<file path="src/rtl/serial_reg_loader_pkg.sv">
// Shared definitions for the serial loader and the 8x8 register bank it feeds.
package reg_pkg;

    // Default geometry of the register bank (8 registers of 8 bits)
    localparam int DEF_DATA_W    = 8;
    localparam int DEF_ADDR_W    = 3;
    localparam int DEF_PARITY_EN = 1;

    // Loader FSM states
    typedef enum logic [2:0] {
        IDLE,
        ADDR,
        DATA,
        PAR,
        COMMIT
    } state_t;

    // Total bits on the wire for one frame: start + address + data + optional parity
    function automatic int frame_bits(input int addr_w, input int data_w, input int parity_en);
        return 1 + addr_w + data_w + parity_en;
    endfunction

    localparam int FRAME_BITS = 1 + DEF_ADDR_W + DEF_DATA_W + DEF_PARITY_EN;

    // Bit counter width: enough to count the longer of the two fields, plus one
    function automatic int cnt_width(input int addr_w, input int data_w);
        return $clog2((addr_w > data_w) ? addr_w : data_w) + 1;
    endfunction

endpackage

</file>
<file path="src/rtl/serial_reg_loader_if.sv">
// Serial input pins plus register-bank write port of the loader.
interface serial_reg_loader_if
    import reg_pkg::*;
#(
    parameter int ADDR_W = DEF_ADDR_W,
    parameter int DATA_W = DEF_DATA_W
);
    logic              data;
    logic              bit_valid;
    logic              wr_en;
    logic [ADDR_W-1:0] wr_addr;
    logic [DATA_W-1:0] wr_data;
    logic              busy;
    logic              frame_err;

    // Stimulus side: drives the serial line, observes the write port
    modport master (
        output data, bit_valid,
        input  wr_en, wr_addr, wr_data, busy, frame_err
    );

    // Loader side: receives the serial line, drives the write port
    modport slave (
        input  data, bit_valid,
        output wr_en, wr_addr, wr_data, busy, frame_err
    );
endinterface

</file>
<file path="src/rtl/serial_reg_loader_shift_in_reg.sv">
// MSB-first shift register. The output is the look-ahead contents, i.e. the
// word with this cycle's bit already folded in when en is high, so the loader
// can capture a field on the same edge that accepts its last bit.
module shift_in_reg #(
    parameter int W = 8
) (
    input  logic         clk,
    input  logic         rst,
    input  logic         en,
    input  logic         din,
    output logic [W-1:0] q_next
);
    logic [W-1:0] q;

    generate
        if (W == 1) begin : g_single
            // One-bit field: the new bit simply replaces the old one
            always_comb begin
                q_next = en ? din : q;
            end
        end else begin : g_multi
            // Shift toward the MSB, new bit enters at the LSB
            always_comb begin
                q_next = en ? {q[W-2:0], din} : q;
            end
        end
    endgenerate

    // Storage, cleared by the asynchronous active-low reset
    always_ff @(posedge clk or negedge rst) begin
        if (!rst) q <= '0;
        else      q <= q_next;
    end
endmodule

</file>
<file path="src/rtl/serial_reg_loader.sv">
// Serial front-end for the register bank: deserializes start/address/data/
// parity frames and issues a single-cycle write to the bank.
module serial_reg_loader
    import reg_pkg::*;
#(
    parameter int DATA_W    = DEF_DATA_W,
    parameter int ADDR_W    = DEF_ADDR_W,
    parameter int PARITY_EN = DEF_PARITY_EN
) (
    input  logic               clk,
    input  logic               rst,
    serial_reg_loader_if.slave bus
);
    localparam int CNT_W = cnt_width(ADDR_W, DATA_W);

    state_t            state, state_next;
    logic [CNT_W-1:0]  cnt, cnt_next;
    logic              par_acc, par_next;
    logic              par_fail;
    logic              addr_en, data_en;
    logic [ADDR_W-1:0] addr_nx;
    logic [DATA_W-1:0] data_nx;
    logic              wr_en_q, busy_q, frame_err_q;
    logic [ADDR_W-1:0] wr_addr_q;
    logic [DATA_W-1:0] wr_data_q;

    assign addr_en = (state == ADDR) && bus.bit_valid;
    assign data_en = (state == DATA) && bus.bit_valid;

    shift_in_reg #(.W(ADDR_W)) u_addr_sr (
        .clk    (clk),
        .rst    (rst),
        .en     (addr_en),
        .din    (bus.data),
        .q_next (addr_nx)
    );

    shift_in_reg #(.W(DATA_W)) u_data_sr (
        .clk    (clk),
        .rst    (rst),
        .en     (data_en),
        .din    (bus.data),
        .q_next (data_nx)
    );

    // Next-state, bit counter and running parity; nothing moves without bit_valid except COMMIT
    always_comb begin
        state_next = state;
        cnt_next   = cnt;
        par_next   = par_acc;
        par_fail   = 1'b0;
        case (state)
            IDLE: begin
                if (bus.bit_valid && bus.data) begin
                    state_next = ADDR;
                    cnt_next   = '0;
                    par_next   = 1'b0;
                end
            end
            ADDR: begin
                if (bus.bit_valid) begin
                    par_next = par_acc ^ bus.data;
                    if (cnt == CNT_W'(ADDR_W - 1)) begin
                        state_next = DATA;
                        cnt_next   = '0;
                    end else begin
                        cnt_next = cnt + CNT_W'(1);
                    end
                end
            end
            DATA: begin
                if (bus.bit_valid) begin
                    par_next = par_acc ^ bus.data;
                    if (cnt == CNT_W'(DATA_W - 1)) begin
                        state_next = (PARITY_EN != 0) ? PAR : COMMIT;
                        cnt_next   = '0;
                    end else begin
                        cnt_next = cnt + CNT_W'(1);
                    end
                end
            end
            PAR: begin
                if (bus.bit_valid) begin
                    cnt_next = '0;
                    par_next = par_acc ^ bus.data;
                    if (par_acc ^ bus.data) begin
                        par_fail   = 1'b1;
                        state_next = IDLE;
                    end else begin
                        state_next = COMMIT;
                    end
                end
            end
            COMMIT: begin
                state_next = IDLE;
                cnt_next   = '0;
            end
            default: begin
                state_next = IDLE;
                cnt_next   = '0;
            end
        endcase
    end

    // FSM state, counter and parity accumulator registers
    always_ff @(posedge clk or negedge rst) begin
        if (!rst) begin
            state   <= IDLE;
            cnt     <= '0;
            par_acc <= 1'b0;
        end else begin
            state   <= state_next;
            cnt     <= cnt_next;
            par_acc <= par_next;
        end
    end

    // Registered outputs; the write word is captured on the edge that enters COMMIT
    always_ff @(posedge clk or negedge rst) begin
        if (!rst) begin
            wr_en_q     <= 1'b0;
            busy_q      <= 1'b0;
            frame_err_q <= 1'b0;
            wr_addr_q   <= '0;
            wr_data_q   <= '0;
        end else begin
            wr_en_q     <= (state_next == COMMIT);
            busy_q      <= (state_next != IDLE);
            frame_err_q <= par_fail;
            if (state_next == COMMIT) begin
                wr_addr_q <= addr_nx;
                wr_data_q <= data_nx;
            end
        end
    end

    assign bus.wr_en     = wr_en_q;
    assign bus.busy      = busy_q;
    assign bus.frame_err = frame_err_q;
    assign bus.wr_addr   = wr_addr_q;
    assign bus.wr_data   = wr_data_q;
endmodule

</file>
<file path="src/flat_wrapper.sv">
// flat-port wrapper written by rule: the top's interface ports become plain ports
module serial_reg_loader_flat import reg_pkg::*;
#(
    parameter int DATA_W    = DEF_DATA_W,
    parameter int ADDR_W    = DEF_ADDR_W,
    parameter int PARITY_EN = DEF_PARITY_EN
)
  (clk, rst, bus_data, bus_bit_valid, bus_wr_en, bus_wr_addr, bus_wr_data, bus_busy, bus_frame_err);
  serial_reg_loader_if #(.ADDR_W(ADDR_W), .DATA_W(DATA_W)) bus_i ();
  input  logic clk;
  input  logic rst;
  input wire logic [$bits(bus_i.data)-1:0] bus_data;
  input wire logic [$bits(bus_i.bit_valid)-1:0] bus_bit_valid;
  output wire logic [$bits(bus_i.wr_en)-1:0] bus_wr_en;
  output wire logic [$bits(bus_i.wr_addr)-1:0] bus_wr_addr;
  output wire logic [$bits(bus_i.wr_data)-1:0] bus_wr_data;
  output wire logic [$bits(bus_i.busy)-1:0] bus_busy;
  output wire logic [$bits(bus_i.frame_err)-1:0] bus_frame_err;
  assign bus_i.data = bus_data;
  assign bus_i.bit_valid = bus_bit_valid;
  assign bus_wr_en = bus_i.wr_en;
  assign bus_wr_addr = bus_i.wr_addr;
  assign bus_wr_data = bus_i.wr_data;
  assign bus_busy = bus_i.busy;
  assign bus_frame_err = bus_i.frame_err;
  serial_reg_loader #(.DATA_W(DATA_W), .ADDR_W(ADDR_W), .PARITY_EN(PARITY_EN)) u_core (.clk(clk), .rst(rst), .bus(bus_i));
endmodule
</file>
<file path="config.mk">
export PLATFORM = asap7
export DESIGN_NAME = serial_reg_loader_flat
export DESIGN_NICKNAME = d
export VERILOG_FILES = /design/src/rtl/serial_reg_loader_pkg.sv /design/src/rtl/serial_reg_loader_if.sv /design/src/rtl/serial_reg_loader_shift_in_reg.sv /design/src/rtl/serial_reg_loader.sv /design/src/flat_wrapper.sv
export SDC_FILE = /design/constraint.sdc
export NUM_CORES = 1
export LEC_CHECK = 0
export BUFFER_PORTS_ARGS = -buffer_cell BUFx2_ASAP7_75t_R
export CORE_MARGIN = 2.5
export CORE_UTILIZATION = 45
export CORNER = BC
export CTS_BUF_LIST = BUFx16f_ASAP7_75t_R
export DETAILED_ROUTE_END_ITERATION = 16
export GPL_ROUTABILITY_DRIVEN = 0
export PLACE_DENSITY = 0.76
export RECOVER_POWER = 50
export SKIP_CTS_REPAIR_TIMING = 1
export SLEW_MARGIN = 20
export SYNTH_ARGS = -nofsm -noshare
export SYNTH_HDL_FRONTEND = slang
export SYNTH_HIERARCHICAL = 1
export SYNTH_MINIMUM_KEEP_SIZE = 0
export SYNTH_SLANG_ARGS = --single-unit
</file>
<file path="constraint.sdc">
# times in ps, capacitances in fF
create_clock -name clk -period 250 [get_ports clk]
set_input_delay 37.5 -clock clk [delete_from_list [all_inputs] [get_ports clk]]
set_output_delay 37.5 -clock clk [all_outputs]
set_load 2 [all_outputs]
</file>
<file path="asap7_excerpts/config.mk">
# From asap7/config.mk (excerpt)
# A value set with ?= is a default, which the design's own settings replace.
export DONT_USE_CELLS          = *x1p*_ASAP7* *xp*_ASAP7*
export DONT_USE_CELLS          += SDF* ICG*
export IO_PLACER_H             ?= M4
export IO_PLACER_V             ?= M5
export PLACE_DENSITY ?= 0.60
export MIN_ROUTING_LAYER       ?= M2
export MIN_CLK_ROUTING_LAYER   ?= M4
export MAX_ROUTING_LAYER       ?= M7
</file>
<file path="asap7_excerpts/tech.lef">
# From asap7/lef/asap7_tech_1x_201209.lef (excerpt)
LAYER M2
  TYPE ROUTING ;
  DIRECTION HORIZONTAL ;
  WIDTH 0.018 ;
  PITCH 0.045 0.036 ;
END M2
LAYER M3
  TYPE ROUTING ;
  DIRECTION VERTICAL ;
  PITCH 0.036 ;
  WIDTH 0.018 ;
END M3
LAYER M4
  TYPE ROUTING ;
  DIRECTION HORIZONTAL ;
  PITCH 0.048 ;
  WIDTH 0.024 ;
END M4
LAYER M5
  TYPE ROUTING ;
  DIRECTION VERTICAL ;
  PITCH 0.048 ;
  WIDTH 0.024 ;
END M5
LAYER M6
  TYPE ROUTING ;
  DIRECTION HORIZONTAL ;
  PITCH 0.064 ;
  WIDTH 0.032 ;
END M6
LAYER M7
  TYPE ROUTING ;
  DIRECTION VERTICAL ;
  PITCH 0.064 ;
  WIDTH 0.032 ;
  TYPE ROUTING ;
  DIRECTION VERTICAL ;
END M7
# From asap7/lef/asap7sc7p5t_28_R_1x_220121a.lef (excerpt)
SITE asap7sc7p5t
  CLASS CORE ;
  SIZE 0.054 BY 0.270 ;
END asap7sc7p5t
</file>
<file path="asap7_excerpts/setRC.tcl">
# From asap7/setRC.tcl (excerpt)
# kohm/um and fF/um, for estimates until the routed wires are extracted.
set_layer_rc -layer M2 -resistance 4.62311E-02 -capacitance 1.84542E-01
set_layer_rc -layer M3 -resistance 3.63251E-02 -capacitance 1.53955E-01
set_layer_rc -layer M4 -resistance 2.03083E-02 -capacitance 1.89434E-01
set_layer_rc -layer M5 -resistance 1.93005E-02 -capacitance 1.71593E-01
set_layer_rc -layer M6 -resistance 1.18619E-02 -capacitance 1.76146E-01
set_layer_rc -layer M7 -resistance 1.25311E-02 -capacitance 1.47030E-01
set_wire_rc -signal -resistance 3.23151E-02 -capacitance 1.73323E-01
set_wire_rc -clock -resistance 5.13971E-02 -capacitance 1.44549E-01
</file>
<file path="asap7_excerpts/cells.lib">
/* Parts of the Liberty data used for synthesis and timing (excerpt, values as in the source). It
   holds, for a selection of cell families, the type with the most total area after synthesis of run
   1. It also covers part of the worst setup path after synthesis of run 1. Some of that path's arcs
   have their delay table, in full. Further tables are examples, with their first few index points
   only. Units and nominal conditions, the same in each file, are given once. Other cells,
   attributes and tables are omitted. */
/* asap7/lib/NLDM/asap7sc7p5t_AO_RVT_FF_nldm_211120.lib.gz */
library (asap7sc7p5t_AO_RVT_FF_nldm_211120) {
  delay_model : table_lookup;
  capacitive_load_unit (1,ff);
  leakage_power_unit : "1pW";
  time_unit : "1ps";
  voltage_unit : "1V";
  input_threshold_pct_fall : 50;
  input_threshold_pct_rise : 50;
  nom_temperature : 0;
  nom_voltage : 0.77;
  output_threshold_pct_fall : 50;
  output_threshold_pct_rise : 50;
  slew_lower_threshold_pct_fall : 10;
  slew_lower_threshold_pct_rise : 10;
  slew_upper_threshold_pct_fall : 90;
  slew_upper_threshold_pct_rise : 90;
  operating_conditions (PVT_0P77V_0C) {
    process : 1;
    temperature : 0;
    voltage : 0.77;
  }
  lu_table_template (delay_template_7x7_x1) {
    variable_1 : input_net_transition;
    variable_2 : total_output_net_capacitance;
  }
  cell (AO21x1_ASAP7_75t_R) {
    area : 0.08748;
    leakage_power () {
      value : 82.0151;
    }
    pin (Y) {
      direction : output;
      function : "(A1 * A2) + (B)";
      timing () {
        related_pin : "A1";
        timing_sense : positive_unate;
        timing_type : combinational;
        cell_rise (delay_template_7x7_x1) {
          index_1 ("5, 10, 20, 40, 80, 160, 320");
          index_2 ("0.72, 1.44, 2.88, 5.76, 11.52, 23.04, 46.08");
          values ( \
            "12.3055, 14.5756, 18.6417, 26.3407, 41.4758, 71.6442, 131.91", \
            "13.1817, 15.4555, 19.5162, 27.1924, 42.3259, 72.4991, 132.773", \
            "14.6324, 16.9478, 21.0517, 28.7675, 43.9163, 74.0792, 134.357", \
            "16.6418, 18.9863, 23.1403, 30.9362, 46.1613, 76.3499, 136.627", \
            "19.4189, 21.8306, 26.0481, 33.8641, 49.1102, 79.3977, 139.703", \
            "22.4473, 25.0522, 29.416, 37.2563, 52.5083, 82.8766, 143.398", \
            "24.9463, 27.905, 32.6417, 40.7703, 56.2426, 86.6612, 147.136" \
          );
        }
      }
    }
    pin (A1) {
      direction : input;
      capacitance : 0.620008;
    }
    pin (A2) {
      direction : input;
      capacitance : 0.634173;
    }
    pin (B) {
      direction : input;
      capacitance : 0.634463;
    }
  }
}
/* asap7/lib/NLDM/asap7sc7p5t_INVBUF_RVT_FF_nldm_220122.lib.gz */
library (asap7sc7p5t_INVBUF_RVT_FF_nldm_211120) {
  cell (INVx1_ASAP7_75t_R) {
    area : 0.04374;
    leakage_power () {
      value : 32.6162;
    }
    pin (Y) {
      direction : output;
      function : "!A";
    }
    pin (A) {
      direction : input;
      capacitance : 0.683716;
    }
  }
}
/* asap7/lib/NLDM/asap7sc7p5t_SIMPLE_RVT_FF_nldm_211120.lib.gz */
library (asap7sc7p5t_SIMPLE_RVT_FF_nldm_250407) {
  lu_table_template (delay_template_7x7) {
    variable_1 : input_net_transition;
    variable_2 : total_output_net_capacitance;
  }
  power_lut_template (power_template_7x7) {
    variable_1 : input_transition_time;
    variable_2 : total_output_net_capacitance;
  }
  cell (AND2x2_ASAP7_75t_R) {
    area : 0.08748;
    cell_leakage_power : 91.3895;
    leakage_power () {
      value : 91.3895;
    }
    pin (Y) {
      direction : output;
      function : "(A * B)";
      internal_power () {
        related_pin : "B";
        rise_power (power_template_7x7) {
          index_1 ("5, 10, 20");
          index_2 ("1.44, 2.88, 5.76");
          values ( \
            "0.577474, 0.596758, 0.615319", \
            "0.568742, 0.585598, 0.606037", \
            "0.557753, 0.568179, 0.590072" \
          );
        }
      }
    }
    pin (A) {
      direction : input;
      capacitance : 0.565527;
    }
    pin (B) {
      direction : input;
      capacitance : 0.577011;
    }
  }
  cell (NAND2x2_ASAP7_75t_R) {
    area : 0.1458;
    pin (Y) {
      direction : output;
      function : "(!A) + (!B)";
      timing () {
        related_pin : "A";
        timing_sense : negative_unate;
        timing_type : combinational;
        cell_rise (delay_template_7x7) {
          index_1 ("5, 10, 20, 40, 80, 160, 320");
          index_2 ("1.44, 2.88, 5.76, 11.52, 23.04, 46.08, 92.16");
          values ( \
            "7.70223, 9.71987, 13.6363, 21.3366, 36.6264, 67.135, 128.084", \
            "9.34862, 11.3785, 15.3199, 23.0438, 38.3531, 68.8662, 129.848", \
            "12.2252, 14.6549, 18.7669, 26.515, 41.8539, 72.3806, 133.367", \
            "16.3774, 19.5022, 24.8643, 33.517, 48.88, 79.4439, 140.475", \
            "22.4811, 26.5498, 33.5988, 44.9362, 62.9085, 93.5507, 154.657", \
            "31.7285, 37.1278, 46.3945, 61.2255, 84.9883, 121.485, 183.076", \
            "46.8582, 53.7978, 65.5195, 85.1937, 116.415, 164.683, 238.864" \
          );
        }
      }
    }
    pin (A) {
      direction : input;
      capacitance : 2.09909;
    }
    pin (B) {
      direction : input;
      capacitance : 2.22176;
    }
  }
}
/* asap7/lib/NLDM/asap7sc7p5t_SEQ_RVT_FF_nldm_220123.lib */
library (asap7sc7p5t_SEQ_RVT_FF_nldm_220123) {
  lu_table_template (delay_template_7x7) {
    variable_1 : input_net_transition;
    variable_2 : total_output_net_capacitance;
  }
  power_lut_template (passive_power_template_7x1) {
    variable_1 : input_transition_time;
  }
  cell (DFFASRHQNx1_ASAP7_75t_R) {
    area : 0.37908;
    leakage_power () {
      value : 190.671;
    }
    pin (QN) {
      direction : output;
      function : "IQN";
      timing () {
        related_pin : "CLK";
        timing_sense : non_unate;
        timing_type : rising_edge;
        cell_fall (delay_template_7x7) {
          index_1 ("5, 10, 20, 40, 80, 160, 320");
          index_2 ("0.72, 1.44, 2.88, 5.76, 11.52, 23.04, 46.08");
          values ( \
            "36.5224, 40.4407, 46.7566, 56.3899, 71.9257, 99.6584, 153.253", \
            "38.0546, 41.9779, 48.2945, 57.9249, 73.4601, 101.169, 154.744", \
            "40.8568, 44.7739, 51.0991, 60.73, 76.2625, 103.966, 157.508", \
            "45.0069, 48.9207, 55.2367, 64.8754, 80.4174, 108.155, 161.747", \
            "50.5199, 54.4289, 60.7485, 70.3828, 85.9414, 113.695, 167.257", \
            "57.7569, 61.6462, 67.9493, 77.5765, 93.1119, 120.851, 174.49", \
            "66.8251, 70.6945, 76.9778, 86.5942, 102.135, 129.85, 183.41" \
          );
        }
      }
    }
    pin (CLK) {
      direction : input;
      capacitance : 0.503152;
      internal_power () {
        when : "(!D * !RESETN * !SETN * !QN)";
        rise_power (passive_power_template_7x1) {
          index_1 ("5, 10");
          values ( \
            "0.3345, 0.32966" \
          );
        }
      }
    }
    pin (D) {
      direction : input;
      capacitance : 0.623429;
    }
    pin (RESETN) {
      direction : input;
      capacitance : 0.802909;
    }
    pin (SETN) {
      direction : input;
      capacitance : 1.16446;
    }
    ff (IQN,IQNN) {
      clear : "!SETN";
      clocked_on : "CLK";
      next_state : "!D";
      preset : "!RESETN";
    }
  }
}
</file>
# Yosys cells after proc, flatten, opt, wreduce, memory -nomap -nowiden

Index checks and enable logic that the tools add are counted.
Widths: inputs -> output; s select.

Add/subtract/negate cells: 1
Equality and inequality tests: 11
Muxes and demuxes: 23
Bitwise operators: 1
Reduce and logical (&&, ||, !) cells: 9

Operators by type and width:

| operator            | number |
|---|---|
| $mux 3              | 8 |
| $mux 4              | 6 |
| $pmux 4 s4          | 1 |
| $pmux 3 s4          | 1 |
| $mux 8              | 1 |
| $eq 3x2->1 const B  | 2 |
| $ne 2x2->1 const B  | 3 |
| $mux 1              | 5 |
| $add 4x1->4 const B | 1 |
| $eq 4x2->1 const B  | 1 |
| $eq 4x3->1 const B  | 1 |
| $ne 2x1->1 const B  | 2 |
| $reduce_and 4->1    | 1 |
| $eq 3x1->1 const B  | 1 |
| $eq 3x3->1 const B  | 1 |
| $logic_and 1x1->1   | 3 |
| $logic_not 3->1     | 1 |
| $reduce_and 3->1    | 1 |
| $reduce_bool 3->1   | 1 |
| $reduce_or 3->1     | 1 |
| $pmux 1 s2          | 1 |
| $reduce_bool 2->1   | 1 |
| $xor 1x1->1         | 1 |

Flip-flop bits (word level): 33
Input port bits: 4
Output and inout bits: 14
Logic and storage cells: 55

# Depth between registers and ports, before layout

Gate-level depths: netlist of run 1.

Word-level depth: 5
Mapped depth: 8
Gate-level depth less buffers: 7

# By module

Netlist of run 1, hierarchy kept.

By module, submodules not included:

| module                          | times used | cells an instance | area each (um^2) |
|---|---|---|---|
| serial_reg_loader               | 1          | 114               | 15.586 |
| shift_in_reg (u_core.u_data_sr) | 1          | 27                | 5.016 |
| shift_in_reg (u_core.u_addr_sr) | 1          | 12                | 1.837 |

# Worst setup path after synthesis of run 1

OpenSTA, ideal clock, no wires.

Kind: reg-to-reg
Start: register u_core.state[1]
End: register u_core.wr_data_q[0], in the netlist u_core/bus.wr_data[0]
Setup time: 14.7 ps
Arrival time: 168.0 ps
Data required time: 235.3 ps
Path slack: 67.2 ps
Stages on the path, launching flop included: 9
Period minus slack after synthesis: 182.8 ps
Path through: DFFASRHQNx1 INVx1 AND2x2 AND3x1 BUFx6f INVx6 NAND2x2 OA21x2 AO21x1

RTL lines:

| item                   | RTL line                             | RTL |
|---|---|---|
| start, declared        | serial_reg_loader.sv:16              | `state_t state, state_next;` |
| start signal, assigned | serial_reg_loader.sv:112             | `state <= state_next;` |
| $eq 3x2->1             | serial_reg_loader.sv:28              | `assign data_en = (state == DATA) && bus.bit_valid;` |
| $logic_and 1x1->1      | serial_reg_loader.sv:28              |  |
| net u_core.data_en     | serial_reg_loader.sv:20              | `logic addr_en, data_en;` |
| $mux 8                 | serial_reg_loader_shift_in_reg.sv:24 | `q_next = en ? {q[W-2:0], din} : q;` |
| net u_core.data_nx[0]  | serial_reg_loader.sv:22              | `logic [DATA_W-1:0] data_nx;` |
| end signal, assigned   | serial_reg_loader.sv:132             | `wr_data_q <= data_nx;` |
| end, declared          | serial_reg_loader.sv:25              | `logic [DATA_W-1:0] wr_data_q;` |

The timed path passes the listed nets, and every way through them passes these cells.
A chain may end at the register's enable or synchronous reset.

# Worst setup path in the final report of run 1

Same ends and word-level chain as after synthesis.

# Cells and area after synthesis of run 1, for the excerpt's cell types

Instances and area:

| library cell     | number | total area (um^2) |
|---|---|---|
| DFFASRHQNx1      | 32     | 12.131 |
| AND2x2           | 21     | 1.837 |
| AO21x1           | 15     | 1.312 |
| INVx1            | 21     | 0.919 |
| NAND2x2          | 1      | 0.146 |
| other types (25) | 63     | 6.094 |
| total            | 153    | 22.439 |

# Slew, load and delay along the worst setup path after synthesis of run 1

OpenSTA, ideal clock, no wires.

Kind: reg-to-reg
Launch clock arrival: 0.0 ps

Arc by arc:

| library cell | arc     | edge in and out | slew at the input (ps) | load (fF) | arc delay (ps) | output arrival (ps) |
|---|---|---|---|---|---|---|
| DFFASRHQNx1  | CLK->QN | rise->fall      | 0.0                    | 4.47      | 50.5           | 50.5 |
| INVx1        | A->Y    | fall->rise      | 34.4                   | 1.22      | 13.2           | 63.7 |
| AND2x2       | A->Y    | rise->rise      | 15.9                   | 3.41      | 20.0           | 83.7 |
| AND3x1       | C->Y    | rise->rise      | 14.8                   | 1.33      | 20.6           | 104.3 |
| BUFx6f       | A->Y    | rise->rise      | 12.8                   | 7.84      | 16.2           | 120.6 |
| INVx6        | A->Y    | rise->fall      | 11.3                   | 11.18     | 9.3            | 129.8 |
| NAND2x2      | A->Y    | fall->rise      | 12.2                   | 0.64      | 8.8            | 138.6 |
| OA21x2       | B->Y    | rise->rise      | 10.1                   | 1.24      | 16.8           | 155.5 |
| AO21x1       | A1->Y   | rise->rise      | 8.2                    | 0.62      | 12.6           | 168.0 |

Arrival time: 168.0 ps
Data required time: 235.3 ps
Path slack: 67.2 ps

==> results of run 1 <==
-- cell type report --
cell class / count / area (sq um)
tie: 32 / 1.400
clock inverter: 2 / 0.1166
timing repair buffer: 18 / 1.327
sequential: 32 / 12.13
clock buffer: 5 / 1.604
tap: 50 / 1.458
multi-input combinational: 88 / 8.456
fill: 253 / 19.67
inverter: 25 / 1.225
-- through the flow --
stage                     hold slack (ps)  std cells  instance area (sq um)  setup slack, ps
after global routing                27.79        252                  27.72            37.01
after global placement              37.64        245                  26.00            50.13
after detailed placement            37.52        245                  26.00            46.06
after floorplan                     20.60        182                  23.71            67.22
after CTS                           26.35        252                  27.72            44.80
final                               26.44        252                  27.72            42.91
-- per-layer routing --
metal / GRT usage [%] / vias up / wire (microns)
M7: 0 / - / 0
M6: 0 / 0 / 0
M5: 0.9928 / 0 / 6
M4: 1.757 / 12 / 38
M3: 5.956 / 78 / 177
M2: 7.696 / 788 / 158
M1: - / 552 / -
-- synthesized netlist by cell type (2+ instances only) --
cell	instances	area, sq um
DFFASRHQNx1	32	12.13
OR2x2	3	0.2624
AO21x1	15	1.312
NOR2x1	6	0.5249
NAND2x1	3	0.2624
OR3x1	2	0.1750
AOI21x1	7	0.8165
AND2x2	21	1.837
AND3x1	10	0.8748
BUFx3	4	0.3499
TIEHIx1	3	0.1312
OR3x2	2	0.2041
INVx1	21	0.9185
OA21x2	7	0.7144
INVx2	2	0.1166
-- sequential cells by signal (all words and copies together) (netlist names) --
name,count
u_core/cnt,4
u_core/state,3
u_core/u_data_sr/q,8
u_core/u_addr_sr/q,3
u_core/bus.busy,1
u_core/bus.frame_err,1
u_core/par_acc,1
u_core/bus.wr_addr,3
u_core/bus.wr_data,8
-- path summary, 6_finish.rpt --
path	to	slack [ps]	cells after the start
worst max-delay path	u_core/bus.wr_data[0]	43	7
worst min-delay path	u_core/u_addr_sr/q[1]	26	1
worst max register to register	u_core/bus.wr_data[0]	43	7
worst min register to register	u_core/u_data_sr/q[7]	38	1
max in group asynchronous	u_core/cnt[3]	205	1
min in group clk	u_core/u_data_sr/q[0]	33	2
-- power by group through the flow --
stage	logic [mW]	clock network, mW	registers, mW
final	0.309	0.267	0.319
after global placement	0.309	0	0.321
after floorplan	0.257	0	0.313
after detailed placement	0.311	0	0.321
after CTS	0.313	0.270	0.320
after global routing	0.327	0.277	0.324
-- worst max-delay path: stages (launching register included) --
cell,delay (ps)
DFFASRHQNx1,55
INVx1,15
AND2x2,21
AND3x1,41
INVx6,16
NAND2x2,12
OA21x2,17
AO21x1,13
-- cells by family (layout without fill, tap and decap cells) --
logic type / after synthesis / count (layout) / share of synthesized area [%]
compound gates: 33 / 33 / 14.75
xor+xnor: 1 / 1 / 0.7797
buf+inv: 30 / 50 / 7.667
flops: 32 / 32 / 54.06
other cells: 3 / 32 / 0.5848
simple gates: 54 / 54 / 22.16
==> run metrics, run 1 <==
Via Count 1430; Clock transition at path regs 8 ps; endpoints failing hold 0; Worst Tran Pin Value 103.4 ps; CP endpoint kind register; critical path peak fanout 9; routed len/inst 1.512 microns; CTS tree built; Layout Nets 206; clk sinks 32; most frequent cells in the layout DFFASRHQNx1 (32), TIEHIx1 (32), INVx1 (21), AND2x2 (21), BUFx2 (17); P per Cell Area 32320 nW/um^2; die width about 12 microns; global-route usage over all layers about 3.4%; total congestion overflow 0; Worst Skew approximately 1.9 ps; Max-slew headroom between 60% and 70%; Tmin final 207.1 ps; Die Y 12.06 microns; CP startpoint kind register; DR vias/cell about 5.7; unrepaired setup endpoints after global routing no; synth warn 35; hpwl dp about 280 microns; DRC Markers 0; wirelength, routed 381 microns; ys async rst share 100.0%; core area around 47 sq um; critical path class register to register; CTS H-Tree Depth 2; port bufs 17; Area Growth Syn to Fin 23.52%; Crit. Startpoint u_core/state[1]; sequential element share of the synthesized area 54.06%; post-synthesis cell count approximately 150; Starting DRT DRC Count 5; Finished Core Util 58.49%; Mean Syn Cell Area 0.1467 sq um; Leak Pwr approximately 15 nW; vias in the first global route about 1300; net switching power approximately 0.27 mW; Root Driver BUFx16f; Post-Synthesis Cell Area 22.44 sq um; switching part of the total 30.36%; sequential power share 35.6%; ANT nets after route 0; Initial Util 47.35%; total CTS buffers 5; Power Internal 0.6238 mW; drt first pass iters 4; maximum vdd ir drop 5971 uV; post-synthesis cell type count 30; Max Root-Sink Buffers 2; worst min-delay path class input pin to asynchronous set/reset pin; combinational share of power 34.5%; first-pass GRT wire length 625 microns; outcome complete, no violations; worst r2r src u_core/state[1]; final setup vio count 0; flops & latches, synth 32; Tot Pwr ~0.90 mW; die area about 150 sq um; period utilisation layout 82.83%; # IOs 18; number of diodes 0; main flop type after synthesis DFFASRHQNx1; Max-Cap Viols 0; Slew Limit Fails 0; fmax 4.829 GHz; ratio of cells with drive above 1 in the final layout 33.17%; Critical Path RT 266 ps; Clock Power Share between 20% and 30%; Clk Latency, worst-skew pair 31 ps; Core Rows 25; largest net degree at the start of global routing 33; final setup TNS 0 ps; crit path DAT 223 ps
No activity file was read; power rests on OpenSTA's default activity.
==> run 2, diff against run 1 <==
--- a/config.mk
+++ b/config.mk
@@ -12,7 +12,7 @@
 export CTS_BUF_LIST = BUFx16f_ASAP7_75t_R
 export DETAILED_ROUTE_END_ITERATION = 16
 export GPL_ROUTABILITY_DRIVEN = 0
-export PLACE_DENSITY = 0.76
+export PLACE_DENSITY = 0.79
 export RECOVER_POWER = 50
 export SKIP_CTS_REPAIR_TIMING = 1
 export SLEW_MARGIN = 20
==> constraint.sdc (replaced) <==
# times in ps, capacitances in fF
create_clock -name clk -period 180 [get_ports clk]
set_input_delay 27 -clock clk [delete_from_list [all_inputs] [get_ports clk]]
set_output_delay 27 -clock clk [all_outputs]
set_load 2 [all_outputs]
==> run 2 against run 1 <==
  * Register-to-register slack got worse by 39 ps
  * Highest routed layer unchanged
  * Combinational power is 48% higher
  * Final cell count up 3.2%
  * Critical endpoint is now u_core/bus.busy
  * Sequential cell count unchanged
  * Wire length shrank 1.0%
  * Hold slack lost 12 ps
  * Sequential power up 37%
  * Largest power group is now combinational cells
==> run metrics, run 2 (synthesis gave the netlist of run 1 again) <==
ordered cell list for the critical path INVx3 -> OR4x1 -> AO32x1 -> OR3x2 -> OR3x2; CP startpoint kind register; Clock Power Share 29.3% (-0.6 points); Initial Util 47.35% (unchanged); Tot Pwr 1.261 mW (+41%); Leak Pwr 15.32 nW (+5.7%); number of diodes 0 (unchanged); unrepaired setup endpoints after global routing no; CP endpoint kind register; Layout Nets 213 (+3.4%); Non-Filler Instances 260 (+3.2%); CTS H-Tree Depth 2 (unchanged); Die Y 12.06 microns (unchanged); Worst path slowest cell DFFASRHQNx1; Power Internal 0.8817 mW (+41%); # IOs 18 (unchanged); Worst Skew 1.664 ps (-0.2504 ps); # fillers 272 (+7.5%); maximum vdd ir drop 9887 uV (+66%); Tmin final 175.8 ps (-31.30 ps); crit path DAT 201 ps (-21 ps); Via Count 1445 (+1.0%); Starting DRT DRC Count 61 (+56); die width 12.06 microns (unchanged); most frequent cells in the layout DFFASRHQNx1 (32), TIEHIx1 (32), INVx1 (23); Max-Cap Viols 0 (unchanged); Critical Path RT 206 ps (-60 ps); Setup WS pre-CTS 6.994 ps (-39.06 ps); Critical Path Most Common Cell OR3x2; outcome complete, no violations; worst setup margin 4.212 ps (-38.70 ps); routed wl M3 180 microns (+1.7%); Critical Path Max Stage Delay 52 ps (-3 ps); Clk Latency, worst-skew pair 31 ps (about the same); ratio of cells with drive above 1 in the final layout 34.76% (+1.6 points); dpl cells 252 (+2.9%); Area Growth Syn to Fin 26.64%; combinational share of power 36.1% (+1.6 points); M4 routed wirelength 32 microns (-16%); endpoints failing hold 0 (unchanged); hpwl dp 278.9 microns (+0.80%); worst min-delay path class input pin to asynchronous set/reset pin; period utilisation layout 97.66% (+15 points); Max-slew headroom 68.06% (+0.36 points); wirelength, routed 377 microns (-1.0%); wl on M2 155 microns (-1.9%); total congestion overflow 0 (unchanged); vias in the first global route 1282 (-0.16%); total CTS buffers 5 (unchanged); CTS tree built; ANT nets after route 0 (unchanged); Root Driver BUFx16f; critical path class register to register; largest net degree at the start of global routing 33 (unchanged); Worst Tran Pin Value 102.2 ps (-1.141 ps); Clock transition at path regs 7 ps (about the same); Slew Limit Fails 0 (unchanged); DRC Markers 0 (unchanged); DR vias/cell 5.558 (-2.1%); Core Rows 25 (unchanged); P per Cell Area 44360 nW/um^2 (+37%); first-pass GRT wire length 633 microns (+1.3%); sequential power share 34.6% (-1.0 points); drt first pass iters 2 (-2); core area 47.39 sq um (unchanged); port bufs 17 (unchanged); final setup vio count 0 (unchanged); clk sinks 32 (unchanged); critical path peak fanout 5 (-4); Max Root-Sink Buffers 2 (unchanged); net switching power 0.3789 mW (+39%); fmax 5.689 GHz (+18%); switching part of the total 30.05% (-0.31 points); global-route usage over all layers 3.299% (-0.053 points); routed len/inst 1.450 microns (-4.1%); die area 145.5 sq um (unchanged)
[run 2: changes by cell type in the layout (fill, tap and decap cells not counted), sizes merged]
| cell | delta |
|---|---|
| BUF | +7 |
| INV | +1 |
[run 2: layout make-up]
cell class,instances,area [sq um],area share [%]
flip-flops and latches,32,12.13,42.69
multi-input cells,88,8.456,29.76
repair buffers,25,1.997,7.029
clock buffers,5,1.604,5.644
well taps,50,1.458,5.131
tie cells,32,1.400,4.926
inverters,25,1.225,4.310
clock inverters,3,0.1458,0.5131
[run 2: worst paths after layout]
path / startpoint / endpoint / slack (ps) / cells after the start
max reg2reg: u_core/cnt[0] / u_core/bus.busy / 4 / 5
min in group clk: bus_data / u_core/u_addr_sr/q[0] / 22 / 2
max: u_core/cnt[0] / u_core/bus.busy / 4 / 5
min reg2reg: u_core/u_data_sr/q[7] / u_core/u_data_sr/q[7] / 38 / 1
min: rst / u_core/bus.wr_addr[1] / 14 / 1
max in group asynchronous: rst / u_core/bus.wr_data[3] / 146 / 1
[run 2: metrics by stage]
stage | util, % | TNS (ps) | hold slack [ps] | instance area, sq um
finish | 59.97 | 0 | 14.19 | 28.42
detailed placement | 56.28 | 0 | 37.69 | 26.67
floorplan | - | -1.526 | 10.10 | 23.71
CTS | 59.97 | 0 | 15.44 | 28.42
global route | 59.97 | 0 | 17.62 | 28.42
global placement | 56.28 | 0 | 36.76 | 26.67
[run 2: routing by layer]
layer | up-vias | track usage, % | part of all wire (%)
M7 | - | 0 | 0
M6 | 0 | 0 | 0
M5 | 0 | 0.8549 | 2.4
M4 | 12 | 1.676 | 8.5
M3 | 59 | 6.017 | 48
M2 | 807 | 7.537 | 41
M1 | 567 | - | -
[run 2: power groups by stage]
stage | clock network [mW] | logic, mW | registers, mW
CTS | 0.372 | 0.461 | 0.436
global placement | 0 | 0.453 | 0.439
finish | 0.369 | 0.456 | 0.436
global route | 0.381 | 0.482 | 0.441
detailed placement | 0 | 0.458 | 0.439
floorplan | 0 | 0.358 | 0.434
[run 2: critical path: cells and delay by family (launching register included)]
kind            cells  cell delay, ps
compound gates      1              26
buf+inv             1              11
flops               1              52
simple gates        3              81
==> run 3, diff against run 2 <==
--- a/config.mk
+++ b/config.mk
@@ -6,7 +6,7 @@
 export NUM_CORES = 1
 export LEC_CHECK = 0
 export BUFFER_PORTS_ARGS = -buffer_cell BUFx2_ASAP7_75t_R
-export CORE_MARGIN = 2.5
+export CORE_MARGIN = 1.2
 export CORE_UTILIZATION = 45
 export CORNER = BC
 export CTS_BUF_LIST = BUFx16f_ASAP7_75t_R
==> run 3 against run 2 <==
  * Sequential share of layout area fell by 0.67 points
  * Largest power group unchanged
  * Total power rose by 1.3%
  * Hold slack got worse by 2.4 ps
  * Critical path type unchanged
  * Cell area rose by 1.6%
==> run metrics, run 3 (synthesis gave the netlist of run 1 again) <==
crit path DAT 204 ps (+2 ps); # IOs 18 (unchanged); r2r endpoint u_core/bus.busy; M4 routed wirelength 30 microns (-6.3%); Worst Skew 1.550 ps (-0.1133 ps); critical path peak fanout 5 (unchanged); Critical Path RT 206 ps (about the same); CP endpoint kind register; Slew Limit Fails 0 (unchanged); number of diodes 0 (unchanged); ordered cell list for the critical path INVx3 -> OR4x1 -> AO32x1 -> OR3x2 -> OR3x2; Min Hold Slack 11.84 ps (-2.350 ps); Root Driver BUFx16f; Crit path max-delay family simple AND/OR/NAND/NOR gates; routed wl M3 191 microns (+6.1%); port bufs 17 (unchanged); Initial Util 47.72% (+0.37 points); DRC Markers 0 (unchanged); die width 9.461 microns (-22%); Worst Tran Pin Value 111.4 ps (+9.153 ps); P per Cell Area 44220 nW/um^2 (-0.31%); CP startpoint kind register; # fillers 236 (-13%); Max Root-Sink Buffers 2 (unchanged); critical path class register to register; Setup WS pre-CTS 3.168 ps (-3.826 ps); Critical Path Max Stage Delay 53 ps (about the same); worst r2r src u_core/cnt[0]; fmax 5.614 GHz (-1.3%); drt first pass iters 3 (+1); Leak Pwr 15.97 nW (+4.2%); largest net degree at the start of global routing 33 (unchanged); worst min-delay path class input pin to asynchronous set/reset pin; Clk Latency, worst-skew pair 30 ps (about the same); core area 47.02 sq um (-0.77%); total CTS buffers 5 (unchanged); clk sinks 32 (unchanged); Tmin final 178.1 ps (+2.327 ps); DR vias/cell 5.662 (+1.9%); reg2reg path depth 5 (unchanged); area of the multi-input gates 8.646 sq um (+2.2%); worst setup margin 1.885 ps (-2.327 ps); die area 89.51 sq um (-38%); Core Rows 25 (unchanged); CP Buf/Inv Count 1 (unchanged); most frequent cells in the layout DFFASRHQNx1 (32), TIEHIx1 (32), INVx1 (23); global-route usage over all layers 5.524% (+2.2 points); CTS H-Tree Depth 2 (unchanged); register area 12.13 sq um (unchanged); hpwl dp 275.7 microns (-1.1%); Layout Nets 216 (+1.4%); Clock transition at path regs 8 ps (about the same); final setup vio count 0 (unchanged); Max-Cap Viols 0 (unchanged); endpoints failing hold 0 (unchanged); ratio of cells with drive above 1 in the final layout 36.62% (+1.9 points); period utilisation layout 98.95% (+1.3 points); ANT nets after route 0 (unchanged); maximum vdd ir drop 10320 uV (+4.4%); CTS tree built; Area Growth Syn to Fin 28.65%; vias in the first global route 1414 (+10%); Max-slew headroom 65.20% (-2.9 points); Crit path depth 5 (unchanged); total congestion overflow 0 (unchanged); wl on M2 146 microns (-5.8%); Die Y 9.461 microns (-22%); routed len/inst 1.433 microns (-1.1%); outcome complete, no violations; wirelength, routed 377 microns (unchanged); first-pass GRT wire length 629 microns (-0.63%); Starting DRT DRC Count 18 (-70%); Worst path slowest cell DFFASRHQNx1; Critical Path Most Common Cell OR3x2; R2R setup slack 2 ps (-2 ps); Via Count 1489 (+3.0%)
## run 3: worst max-delay path by stage
stage	slack, ps	endpoint	start
after floorplan	-2	u_core/bus.wr_data[0]	u_core/state[1]
final	2	u_core/bus.busy	u_core/cnt[0]
after global placement	4	u_core/bus.wr_addr[2]	u_core/state[0]
after CTS	1	u_core/bus.wr_addr[2]	u_core/state[0]
after global routing	-0.3	u_core/bus.busy	u_core/cnt[0]
after detailed placement	3	u_core/bus.wr_addr[2]	u_core/state[0]
## run 3: where the power goes
group          total, mW  switching [mW]  internal, mW
Combinational      0.466           0.212         0.254
Sequential         0.438          0.0564         0.382
Clock              0.372           0.116         0.256
Total               1.28           0.385         0.892
## run 3: per-layer routing
metal,vias to the layer above,part of all wire [%],track usage [%]
M2,827,39,12.06
M7,-,0,0
M1,573,-,-
M6,0,0,0
M5,0,1.9,1.674
M3,75,51,11.00
M4,14,8.0,2.207
## run 3: final cells by class
cell class	instances	share of cell area, %
sequential	32	42.02
timing repair buffer	28	7.828
inverter	25	4.242
tie	32	4.848
multi-input combinational	88	29.95
clock buffer	5	5.556
tap	50	5.051
clock inverter	3	0.5051
## run 3: metrics by stage
| step | cell area [sq um] | cells | TNS, ps | power, mW | utilization [%] |
|---|---|---|---|---|---|
| finish | 28.87 | 263 | 0 | 1.277 | 61.40 |
| global route | 28.87 | 263 | -0.3082 | 1.319 | 61.40 |
| CTS | 28.59 | 262 | 0 | 1.269 | 60.81 |
| detailed placement | 26.84 | 254 | 0 | 0.8949 | 57.09 |
| global placement | 26.84 | 254 | 0 | 0.8898 | 57.09 |
| floorplan | 23.71 | 182 | -1.526 | 0.7922 | - |
